`config.mk`:
```
export PLATFORM = asap7
export DESIGN_NAME = fetch_stage
export DESIGN_NICKNAME = d
export VERILOG_FILES = /design/src/rtl/isa_pkg.sv /design/src/rtl/fetch_pc.sv /design/src/rtl/fetch_stage.sv
export SDC_FILE = /design/constraint.sdc
export NUM_CORES = 1
export LEC_CHECK = 0
export BUFFER_PORTS_ARGS = -buffer_cell BUFx2_ASAP7_75t_R
export CAP_MARGIN = 20
export CORE_ASPECT_RATIO = 0.8
export CORE_MARGIN = 1
export CORE_UTILIZATION = 55
export CORNER = TC
export DETAILED_ROUTE_END_ITERATION = 12
export PLACE_DENSITY = 0.91
export SLEW_MARGIN = 5
export SYNTH_ARGS = -nofsm -noshare
export SYNTH_HDL_FRONTEND = slang
export SYNTH_SLANG_ARGS = --single-unit
```
`constraint.sdc`:
```
# times in ps, capacitances in fF
create_clock -name clk -period 386 [get_ports clk]
set_clock_uncertainty 15 [all_clocks]
set_input_delay 19.3 -clock clk [delete_from_list [all_inputs] [get_ports clk]]
set_output_delay 19.3 -clock clk [all_outputs]
set_load 1 [all_outputs]
```
`src/rtl/isa_pkg.sv`:
```
// Shared ISA constants and types for the fetch path: instruction encodings,
// opcode field position, fetch FSM states and the default program start address.
package isa_pkg;

    localparam logic [15:0] NOP_WORD         = 16'hA800;
    localparam logic [2:0]  IMM_OP           = 3'b001;
    localparam int          OPC_HI           = 15;
    localparam int          OPC_LO           = 13;
    localparam logic [31:0] DEFAULT_RESET_PC = 32'd32;

    typedef enum logic [0:0] {
        FETCH     = 1'b0,
        FETCH_IMM = 1'b1
    } fetch_state_t;

    // True when the word is the first half of a two-word LDM instruction
    function automatic logic is_imm_op(input logic [15:0] word);
        return word[OPC_HI:OPC_LO] == IMM_OP;
    endfunction

endpackage

```
`src/rtl/fetch_pc.sv`:
```
// Program counter register with its next-PC mux: redirect target, hold, or +1.
// The PC wraps silently from all-ones to zero.
module fetch_pc
    import isa_pkg::*;
#(
    parameter int unsigned          ADDR_W   = 32,
    parameter logic [ADDR_W-1:0]    RESET_PC = ADDR_W'(DEFAULT_RESET_PC)
) (
    input  logic              clk,
    input  logic              reset,
    input  logic              hold,
    input  logic              redirect,
    input  logic [ADDR_W-1:0] redirect_addr,
    output logic [ADDR_W-1:0] pc
);

    // Redirect beats hold; otherwise step to the next word every cycle
    always_ff @(posedge clk or posedge reset) begin
        if (reset) begin
            pc <= RESET_PC;
        end else if (redirect) begin
            pc <= redirect_addr;
        end else if (!hold) begin
            pc <= pc + ADDR_W'(1);
        end
    end

endmodule

```
`src/rtl/fetch_stage.sv`:
```
// Instruction fetch stage: drives imem_addr from the PC, pairs LDM with its
// trailing immediate word, and registers the IF/ID outputs. Supports stall
// (hold everything) and redirect (new PC, squash any partial LDM).
module fetch_stage
    import isa_pkg::*;
#(
    parameter int unsigned          ADDR_W   = 32,
    parameter logic [ADDR_W-1:0]    RESET_PC = ADDR_W'(DEFAULT_RESET_PC)
) (
    input  logic              clk,
    input  logic              reset,
    input  logic              stall,
    input  logic              redirect,
    input  logic [ADDR_W-1:0] redirect_addr,
    output logic [ADDR_W-1:0] imem_addr,
    input  logic [15:0]       imem_data,
    output logic [15:0]       if_id_instr,
    output logic [15:0]       if_id_imm,
    output logic              if_id_valid
);

    fetch_state_t state;
    logic [15:0]  hold_reg;
    logic [ADDR_W-1:0] pc;

    fetch_pc #(
        .ADDR_W   (ADDR_W),
        .RESET_PC (RESET_PC)
    ) u_fetch_pc (
        .clk           (clk),
        .reset         (reset),
        .hold          (stall),
        .redirect      (redirect),
        .redirect_addr (redirect_addr),
        .pc            (pc)
    );

    assign imem_addr = pc;

    // Fetch FSM: one-word instructions pass straight through; LDM parks its
    // opcode word in hold_reg and emits a bubble until the immediate arrives
    always_ff @(posedge clk or posedge reset) begin
        if (reset) begin
            state       <= FETCH;
            hold_reg    <= '0;
            if_id_instr <= NOP_WORD;
            if_id_imm   <= '0;
            if_id_valid <= 1'b0;
        end else if (redirect) begin
            state       <= FETCH;
            hold_reg    <= '0;
            if_id_instr <= NOP_WORD;
            if_id_imm   <= '0;
            if_id_valid <= 1'b0;
        end else if (!stall) begin
            case (state)
                FETCH: begin
                    if (is_imm_op(imem_data)) begin
                        hold_reg    <= imem_data;
                        if_id_instr <= NOP_WORD;
                        if_id_imm   <= '0;
                        if_id_valid <= 1'b0;
                        state       <= FETCH_IMM;
                    end else begin
                        if_id_instr <= imem_data;
                        if_id_imm   <= '0;
                        if_id_valid <= 1'b1;
                    end
                end
                FETCH_IMM: begin
                    if_id_instr <= hold_reg;
                    if_id_imm   <= imem_data;
                    if_id_valid <= 1'b1;
                    state       <= FETCH;
                end
                default: begin
                    state <= FETCH;
                end
            endcase
        end
    end

endmodule

```
==> metrics.txt, run 1 <==
status=completed; Max Slew Vio Count=0; M3 Use GR=0.256; Most used DFF post-synth=DFFASRHQNx1; synthesized area per cell=0.147 um^2; max FFs per register=32; setup_tns=0 ps; Post-route DRC=0; antenna viol nets, final=0; first-pass GRT wire length=2.46 mm; worst slew pin tran=about 140 ps; dominant cell type by area after synthesis=DFFASRHQNx1; post-CTS sizing=0; Final HPWL DP=a little under 1 mm; Clock Path Buffers=2; most numerous cell in the Yosys netlist=INVx1; Worst Path Max Fanout=22; Final nets=786; vias in the first global route=between 5000 and 6000; worst skew pair latency=approximately 64 ps; synth top area cells=DFFASRHQNx1 (51%), INVx1 (6.1%), AO21x1 (4.0%); VDD IR max=0.00193 V; Worst EP arrival=slightly below 400 ps; pre-CTS setup slack=56.8 ps; Routed WL=about 1.5 mm; DR WL/cell=~1.9 um; DRT iter0 DRCs=110; GR peak layer=M3; Initial Util=0.565; r2r setup slk=around 36 ps; M4 Use GR=0.0351; final cycle utilization of the critical path=0.907; Min Hold Slack=0.614 ps; PnR worst setup slack=35.7 ps; post-synth top area share=0.511; final setup fails=0; count of input and output buffers=116; Worst Setup Start Kind=flop; layout cell share with drive strength beyond 1=0.462; antenna diode instance count=0; Post-CTS Setup Bufs=0; gr usage total=0.120; commonest cells in the netlist=INVx1 (85), DFFASRHQNx1 (82), AO21x1 (28); #FFs+latches synth=82; P_leak=58.2 nW; clk sinks=roughly 80; First-pass DRT Iterations=4; std cell rows=34; RD Place Congestion=about 0.55; vias per cell=roughly 6.7; Seq/Total Area, Yosys=0.511; CP endpoint kind=flop; H-tree depth=3; hold crit path type=in -> reg; CP required=430 ps; Biggest register=u_fetch_pc.pc; core footprint=about 110 um^2; TritonCTS clock tree=built; largest net degree at the start of global routing=36; final core occ=0.788; Root Buffer=BUFx4; synthesized area=~61 um^2; M2 Track Usage GR=0.251; YS warnings=1; I/O pin count=roughly 120; slew margin rel.=0.559; max_cap viols=0; gr ovfl total=0; Mapped Cells=slightly above 400; Synth cell types=30; Max Freq=~2.9 GHz; Area Growth Syn to Fin=39.4%; total die area=157 um^2; unrepaired setup endpoints after global routing=no; die height=between 10 and 15 um; Die Width=13.8 um; Cell Pwr Density=between 5000 and 6000 nW/um^2; asr flop ratio synth=1.00; clock-pin slew on the worst setup and hold paths=roughly 26 ps; Period minus WS final=between 300 and 400 ps; DR vias=approximately 5400; final hold violation count=0; critical path type=reg -> reg; total CTS buffers=9
stage by stage:
stage / instances / total power, mW / cell area (um^2)
6_report: 806 / 0.468 / 84.8
5_1_grt: 806 / 0.482 / 84.8
4_1_cts: 805 / 0.466 / 84.7
3_5_place_dp: 663 / 0.304 / 73.9
3_3_place_gp: 663 / 0.302 / 73.9
2_1_floorplan: 494 / 0.271 / 64.4
worst max-delay path, stage by stage, from the launching register on:
cell and delay, ps:
DFFASRHQNx1 76, OR4x1 52, OR3x1 33, BUFx3 35, OR4x1 55, OA21x2 30
AO22x2 25, BUFx2 19
logic make-up (layout without fill, tap and decap cells):
kind of cell           after synthesis  count (layout)  share of synthesized area
AO/OA/AOI/OAI                      114             114                      0.219
other                                1              82                   0.000719
buffers and inverters              112             356                     0.0952
XOR/XNOR                            17              17                     0.0451
AND/OR/NAND/NOR                     87              87                      0.129
flip-flops                          82              82                      0.511
area by class of cell:
cell class	instances	area (um^2)
sequential	82	31.1
multi-input combinational	218	23.9
fill	455	22.8
timing repair buffer	256	19.0
inverter	85	3.75
tie	82	3.59
tap	68	1.98
clock buffer	11	1.20
clock inverter	4	0.321
per-layer routing:
| layer | share of wire | vias to the layer above | wire, um |
|---|---|---|---|
| M2 | 0.29 | 2827 | 451 |
| M1 | - | 1939 | - |
| M3 | 0.52 | 530 | 803 |
| M6 | 0 | 0 | 0 |
| M4 | 0.13 | 87 | 201 |
| M5 | 0.051 | 2 | 78 |
| M7 | 0 | - | 0 |
path summary, 6_finish.rpt:
kind                                        from  cells past startpoint           endpoint
worst max-delay path            u_fetch_pc.pc[5]                      7  u_fetch_pc.pc[15]
worst min-delay path               imem_data[11]                      5    if_id_instr[11]
worst max register to register  u_fetch_pc.pc[5]                      7  u_fetch_pc.pc[15]
worst min register to register   if_id_instr[15]                      1    if_id_instr[15]
max in group asynchronous                  reset                      6  u_fetch_pc.pc[29]
min in group asynchronous                  reset                      5       if_id_imm[2]
power by group:
group	switching (mW)	total [mW]	internal (mW)
registers	0.0136	0.200	0.186
clock network	0.0857	0.146	0.0601
logic	0.0578	0.122	0.0644
total	0.157	0.468	0.311
cell usage in the layout (no fill, tap or decap), types with 4 or more instances in the layout:
cell type	count
OA211x2	18
XNOR2x2	15
BUFx2	245
AO21x1	28
OA21x2	4
BUFx4	9
OR5x1	4
OAI22x1	14
OR3x1	21
AO22x1	14
DFFASRHQNx1	82
AO32x1	16
AND3x1	8
AND2x2	24
OR4x1	7
NAND2x1	17
BUFx3	10
OAI21x1	13
TIEHIx1	82
INVx1	83
timing repair:
item / CTS / global route
hold endpoints to repair: 104 / 1
endpoints found under the setup margin: 0 / 0
hold buffers: 127 / 1
No activity file was read; power rests on OpenSTA's default activity.
==> run 2: changes to the inputs <==
--- a/config.mk
+++ b/config.mk
@@ -6,13 +6,13 @@
 export NUM_CORES = 1
 export LEC_CHECK = 0
 export BUFFER_PORTS_ARGS = -buffer_cell BUFx2_ASAP7_75t_R
-export CAP_MARGIN = 20
+export CAP_MARGIN = 25
 export CORE_ASPECT_RATIO = 0.8
 export CORE_MARGIN = 1
-export CORE_UTILIZATION = 55
+export CORE_UTILIZATION = 52
 export CORNER = TC
 export DETAILED_ROUTE_END_ITERATION = 12
-export PLACE_DENSITY = 0.91
+export PLACE_DENSITY = 0.88
 export SLEW_MARGIN = 5
 export SYNTH_ARGS = -nofsm -noshare
 export SYNTH_HDL_FRONTEND = slang
==> run 2 against run 1 <==
  * Fmax increased by 0.71%
  * Setup slack improved by 2.5 ps
  * Sequential cell count unchanged
  * Power increased by 6.2%
  * Largest power group unchanged
  * Largest cell class unchanged
  * Register-to-register slack improved by 2 ps
  * Critical path type unchanged
==> metrics.txt, run 2 (synthesis results as in run 1) <==
cell mode on critical path=OR4x1; sequential power share=0.403 (-0.024); vias per cell=6.61 (-1.1%); sw frac=0.306 (-0.0297); Worst EP arrival=391 ps (-3 ps); Reg area=31.1 um^2 (unchanged); final cycle utilization of the critical path=0.901 (-0.00643); max FFs per register=32 (unchanged); Final Power=0.497 mW (+6.2%); worst slew pin tran=148 ps (+6.85 ps); largest net degree at the start of global routing=42 (+17%); commonest cells after routing, fill and taps aside=BUFx2 (247), INVx1 (83), DFFASRHQNx1 (82), TIEHIx1 (82), AO21x1 (28); Final nets=785 (-0.13%); RD Place Congestion=0.576 (+4.3%); Biggest register=u_fetch_pc.pc; Routed WL=1.49 mm (-2.7%); R2R Path Start=u_fetch_pc.pc[5]; clock-pin slew on the worst setup and hold paths=23 ps (-3 ps); internal power=0.345 mW (+11%); H-tree depth=3 (unchanged); GR peak layer=M3; vias in the first global route=5078 (-1.8%); final setup fails=0 (unchanged); M3 Use GR=0.241 (-0.0150); I/O pin count=117 (unchanged); Hold Crit Endpoint=if_id_imm[15]; crit path cell chain=OR4x1 > OR3x1 > BUFx3 > OR4x1 > OA21x2 > AO22x2 > BUFx2; Post-CTS Setup Bufs=0 (unchanged); Period minus WS final=348 ps (-2.48 ps); hold path start=imem_data[15]; Clock power frac=0.353 (+0.041); P_leak=58.5 nW (+0.39%); Area Growth Syn to Fin=39.9%; setup_tns=0 ps (unchanged); die height=11.7 um (+2.3%); Die Width=14.1 um (+2.4%); Initial Util=0.534 (-0.0309); pre-CTS setup slack=56.4 ps (-0.355 ps); Worst Setup Start Kind=flop; r2r setup slk=38 ps (+2 ps); Root Buffer=BUFx4; DRT iter0 DRCs=132 (+20%); gr usage total=0.112 (-0.00833); critical path's top delay family=simple AND/OR/NAND/NOR gates; M2 Track Usage GR=0.224 (-0.0273); Max Slew Vio Count=0 (unchanged); hold crit path type=in -> reg; count of input and output buffers=116 (unchanged); Cell Pwr Density=5840 nW/um^2 (+5.8%); Clock Path Buffers=2 (unchanged); highest-delay cell along the critical path=DFFASRHQNx1; sw power=0.152 mW (-3.2%); antenna viol nets, final=0 (unchanged); slew margin rel.=0.537 (-0.0214); M4 Use GR=0.0367 (+0.00162); CP required=429 ps (about the same); CP max stage delay=75 ps (about the same); core footprint=114 um^2 (+5.8%); unrepaired setup endpoints after global routing=no; DR vias=5340 (-0.84%); gr ovfl total=0 (unchanged); Final HPWL DP=974 um (-0.82%); first-pass GRT wire length=2.36 mm (-4.0%); total die area=164 um^2 (+4.8%); total CTS buffers=9 (unchanged); Worst Path Max Fanout=22 (unchanged); critical path type=reg -> reg; CP endpoint kind=flop; Worst R2R End=u_fetch_pc.pc[15]; Comb pwr share=0.245 (-0.016); DR WL/cell=1.85 um (-3.0%); Max Freq=2.88 GHz (+0.71%); max_cap viols=0 (unchanged); final hold violation count=0 (unchanged); status=completed; First-pass DRT Iterations=3 (-1); clk sinks=82 (unchanged); std cell rows=35 (+2.9%); Buf/Inv on CP=2 (unchanged); commonest non-fill, non-tap cell in the layout=BUFx2; antenna diode instance count=0 (unchanged); worst hold path cell count=4 (-1); PnR worst setup slack=38.2 ps (+2.48 ps); Worst R2R Path Depth=7 (unchanged); multi-input logic area=23.9 um^2 (unchanged); worst skew pair latency=63 ps (about the same); layout cell share with drive strength beyond 1=0.462 (unchanged); Fill cells=512 (+13%); Post-route DRC=0 (unchanged); TritonCTS clock tree=built; VDD IR max=0.00239 V (+24%)
-- run 2: cell types whose count changed in the layout (fill, tap and decap cells not counted) --
cell and change:
INVx3 -3, BUFx6f -2, BUFx2 +2, BUFx8 +3, BUFx10 +1, INVx5 -1
-- run 2: cell type report --
cell class                      instances  area share
Inverter                               85      0.0440
Tie cell                               82      0.0422
Timing Repair Buffer                  255       0.220
Sequential cell                        82       0.365
Clock buffer                           16      0.0235
Multi-Input combinational cell        218       0.281
Tap cell                               70      0.0240
-- run 2: worst register-to-register path: stages (launching register included) --
cell and delay (ps):
DFFASRHQNx1 75, OR4x1 51, OR3x1 32, BUFx3 34
OR4x1 61, OA21x2 31, AO22x2 25, BUFx2 19
-- run 2: repair_timing --
| action | 4_1_cts | 5_1_grt |
|---|---|---|
| gates resized for setup | 0 | 0 |
| hold endpoints to repair | 91 | 2 |
| hold buffers | 127 | 2 |
-- run 2: metal layers --
metal,vias to the layer above,wire length [um],part of all wire
M7,-,0,0
M6,0,0,0
M5,0,85,0.057
M4,100,179,0.12
M3,458,772,0.52
M2,2844,455,0.30
M1,1938,-,-
-- run 2: metrics by stage --
step,cell area (um^2),hold slack [ps],utilization,instances
finish,85.1,3.57,0.748,808
global route,85.1,0.0158,0.748,808
CTS,84.9,0.562,0.746,806
detailed placement,73.7,19.8,0.648,663
global placement,73.7,19.3,0.648,663
floorplan,64.4,10.9,-,494
-- run 2: power groups by stage --
stage / Combinational, mW / Sequential [mW] / Clock, mW
finish: 0.122 / 0.200 / 0.175
global route: 0.127 / 0.201 / 0.183
CTS: 0.119 / 0.200 / 0.176
detailed placement: 0.0985 / 0.205 / 0
global placement: 0.0973 / 0.204 / 0
floorplan: 0.0677 / 0.203 / 0
-- run 2: worst max path at each step --
stage                                 start           endpoint  depth (start not counted)
after floorplan                       reset    if_id_instr[11]                          1
after global placement    u_fetch_pc.pc[10]  u_fetch_pc.pc[29]                          5
after detailed placement  u_fetch_pc.pc[10]  u_fetch_pc.pc[29]                          5
after CTS                  u_fetch_pc.pc[5]  u_fetch_pc.pc[15]                          7
after global routing       u_fetch_pc.pc[3]  u_fetch_pc.pc[15]                          7
final                      u_fetch_pc.pc[5]  u_fetch_pc.pc[15]                          7
==> run 3: changes to the inputs <==
==> constraint.sdc (replaced) <==
# times in ps, capacitances in fF
create_clock -name clk -period 386 [get_ports clk]
set_clock_uncertainty 15 [all_clocks]
set_input_delay 38.6 -clock clk [delete_from_list [all_inputs] [get_ports clk]]
set_output_delay 38.6 -clock clk [all_outputs]
set_load 1 [all_outputs]
==> run 3 against run 2 <==
  * Die area unchanged
  * Non-clock buffer count down 52
  * Register-to-register slack better by 15 ps
  * Fmax up 4.5%
  * Hold slack worse by 0.38 ps
  * Sequential share of layout area up 1.9 points
  * Final cell count down 6.8%
  * Count of clock-buffer cells in the layout down 3
  * Critical endpoint is now u_fetch_pc.pc[29]
  * Largest cell class unchanged
  * Largest power group unchanged
  * Highest routed layer unchanged
==> metrics.txt, run 3 (synthesis results as in run 1) <==
total die area=164 um^2 (unchanged); gr usage total=0.106 (-0.00593); Critical Path Source=u_fetch_pc.pc[10]; R2R Path Start=u_fetch_pc.pc[10]; status=completed; Worst Setup Start Kind=flop; commonest non-fill, non-tap cell in the layout=BUFx2; hold crit path type=in -> reg; Routed WL=1.40 mm (-6.5%); count of input and output buffers=116 (unchanged); M2 wire length=429 um (-5.7%); CP required=416 ps (-13 ps); Final HPWL DP=958 um (-1.7%); clock-pin slew on the worst setup and hold paths=21 ps (-2 ps); DRT iter0 DRCs=166 (+26%); Period minus WS final=333 ps (-15.1 ps); die height=11.7 um (unchanged); Worst EP arrival=362 ps (-29 ps); P_leak=53.3 nW (-8.9%); layout cell share with drive strength beyond 1=0.419 (-0.0433); worst slew pin tran=148 ps (-0.0179 ps); Area Growth Syn to Fin=32.9%; Fill cells=540 (+5.5%); gr ovfl total=0 (unchanged); largest net degree at the start of global routing=55 (+31%); Worst Path Max Fanout=9 (-59%); Final Power=0.452 mW (-9.0%); critical path type=reg -> reg; VDD IR max=0.00232 V (-3.1%); Cell Pwr Density=5590 nW/um^2 (-4.3%); commonest cells after routing, fill and taps aside=BUFx2 (195), INVx1 (83), DFFASRHQNx1 (82), TIEHIx1 (82), AO21x1 (28); Post-route DRC=0 (unchanged); I/O pin count=117 (unchanged); RD Place Congestion=0.571 (-0.76%); Final nets=733 (-6.6%); DR vias=5077 (-4.9%); DR WL M3=693 um (-10%); setup_tns=0 ps (unchanged); max FFs per register=32 (unchanged); std cell rows=35 (unchanged); slew margin rel.=0.537 (about the same); CP endpoint kind=flop; DR WL/cell=1.85 um (+0.33%); worst skew pair latency=63 ps (about the same); routed wl M4=180 um (+0.56%); final cycle utilization of the critical path=0.862 (-0.0391); final setup fails=0 (unchanged); antenna diode instance count=0 (unchanged); vias in the first global route=4785 (-5.8%); First-pass DRT Iterations=4 (+1); vias per cell=6.74 (+2.0%); H-tree depth=3 (unchanged); core footprint=114 um^2 (unchanged); Root Buffer=BUFx4; max_cap viols=0 (unchanged); Biggest register=u_fetch_pc.pc; hold path start=imem_data[3]; Clock Path Buffers=2 (unchanged); final core occ=0.710 (-0.0374); Max Slew Vio Count=0 (unchanged); clk sinks=82 (unchanged); final hold violation count=0 (unchanged); Initial Util=0.534 (unchanged); Max Freq=3.01 GHz (+4.5%); unrepaired setup endpoints after global routing=no; total CTS buffers=9 (unchanged); Die Width=14.1 um (unchanged); TritonCTS clock tree=built; Post-CTS Setup Bufs=0 (unchanged); first-pass GRT wire length=2.25 mm (-4.8%); antenna viol nets, final=0 (unchanged)
## run 3: cell types whose count changed in the layout (fill, tap and decap cells not counted), sizes merged
cell  previous run  this run
BUF            271       216
## run 3: area by class of cell
cell class,count,area [um^2],share of cell area
Sequential cell,82,31.1,0.385
Multi-Input combinational cell,218,23.9,0.296
Timing Repair Buffer,203,15.1,0.186
Inverter,85,3.75,0.0464
Tie cell,82,3.59,0.0444
Tap cell,70,2.04,0.0253
Clock buffer,13,1.41,0.0175
## run 3: final timing paths
path / to / slack [ps] / cells past startpoint
max: u_fetch_pc.pc[29] / 53 / 5
min: if_id_imm[3] / 3 / 3
max reg2reg: u_fetch_pc.pc[29] / 53 / 5
min reg2reg: if_id_instr[11] / 42 / 1
max in group asynchronous: if_id_instr[13] / 275 / 5
min in group asynchronous: u_fetch_pc.pc[22] / 18 / 5
## run 3: metal layers
metal,vias up,GRT usage,share of wire
M1,1831,-,-
M2,2670,0.227,0.31
M3,471,0.216,0.50
M4,105,0.0311,0.13
M5,0,0.0469,0.065
M6,0,0,0
M7,-,0,0
## run 3: worst max-delay path, stage by stage (launching register included)
cell,delay [ps]
DFFASRHQNx1,75
OR4x1,67
OR3x1,60
OR4x1,49
XNOR2x2,31
AO21x1,18
## run 3: where the power goes
part           internal [mW]  switching, mW  total [mW]  leakage [nW]
combinational         0.0583         0.0546       0.113          38.5
sequential             0.186         0.0134       0.200          13.0
clock                 0.0643         0.0748       0.139          1.69
## run 3: metrics by stage
stage | hold WS [ps] | instances | instance area (um^2) | setup WS, ps
2_1_floorplan | 30.2 | 494 | 64.4 | 14.0
3_3_place_gp | 34.1 | 663 | 73.8 | 62.5
3_5_place_dp | 33.7 | 663 | 73.8 | 58.5
4_1_cts | 0.235 | 753 | 80.8 | 55.7
5_1_grt | 0.162 | 753 | 80.8 | 45.2
6_report | 3.20 | 753 | 80.8 | 53.3
## run 3: what timing repair did
action	CTS	global route
hold buffers	77	0
gates resized for setup	0	0
hold endpoints to repair	76	0
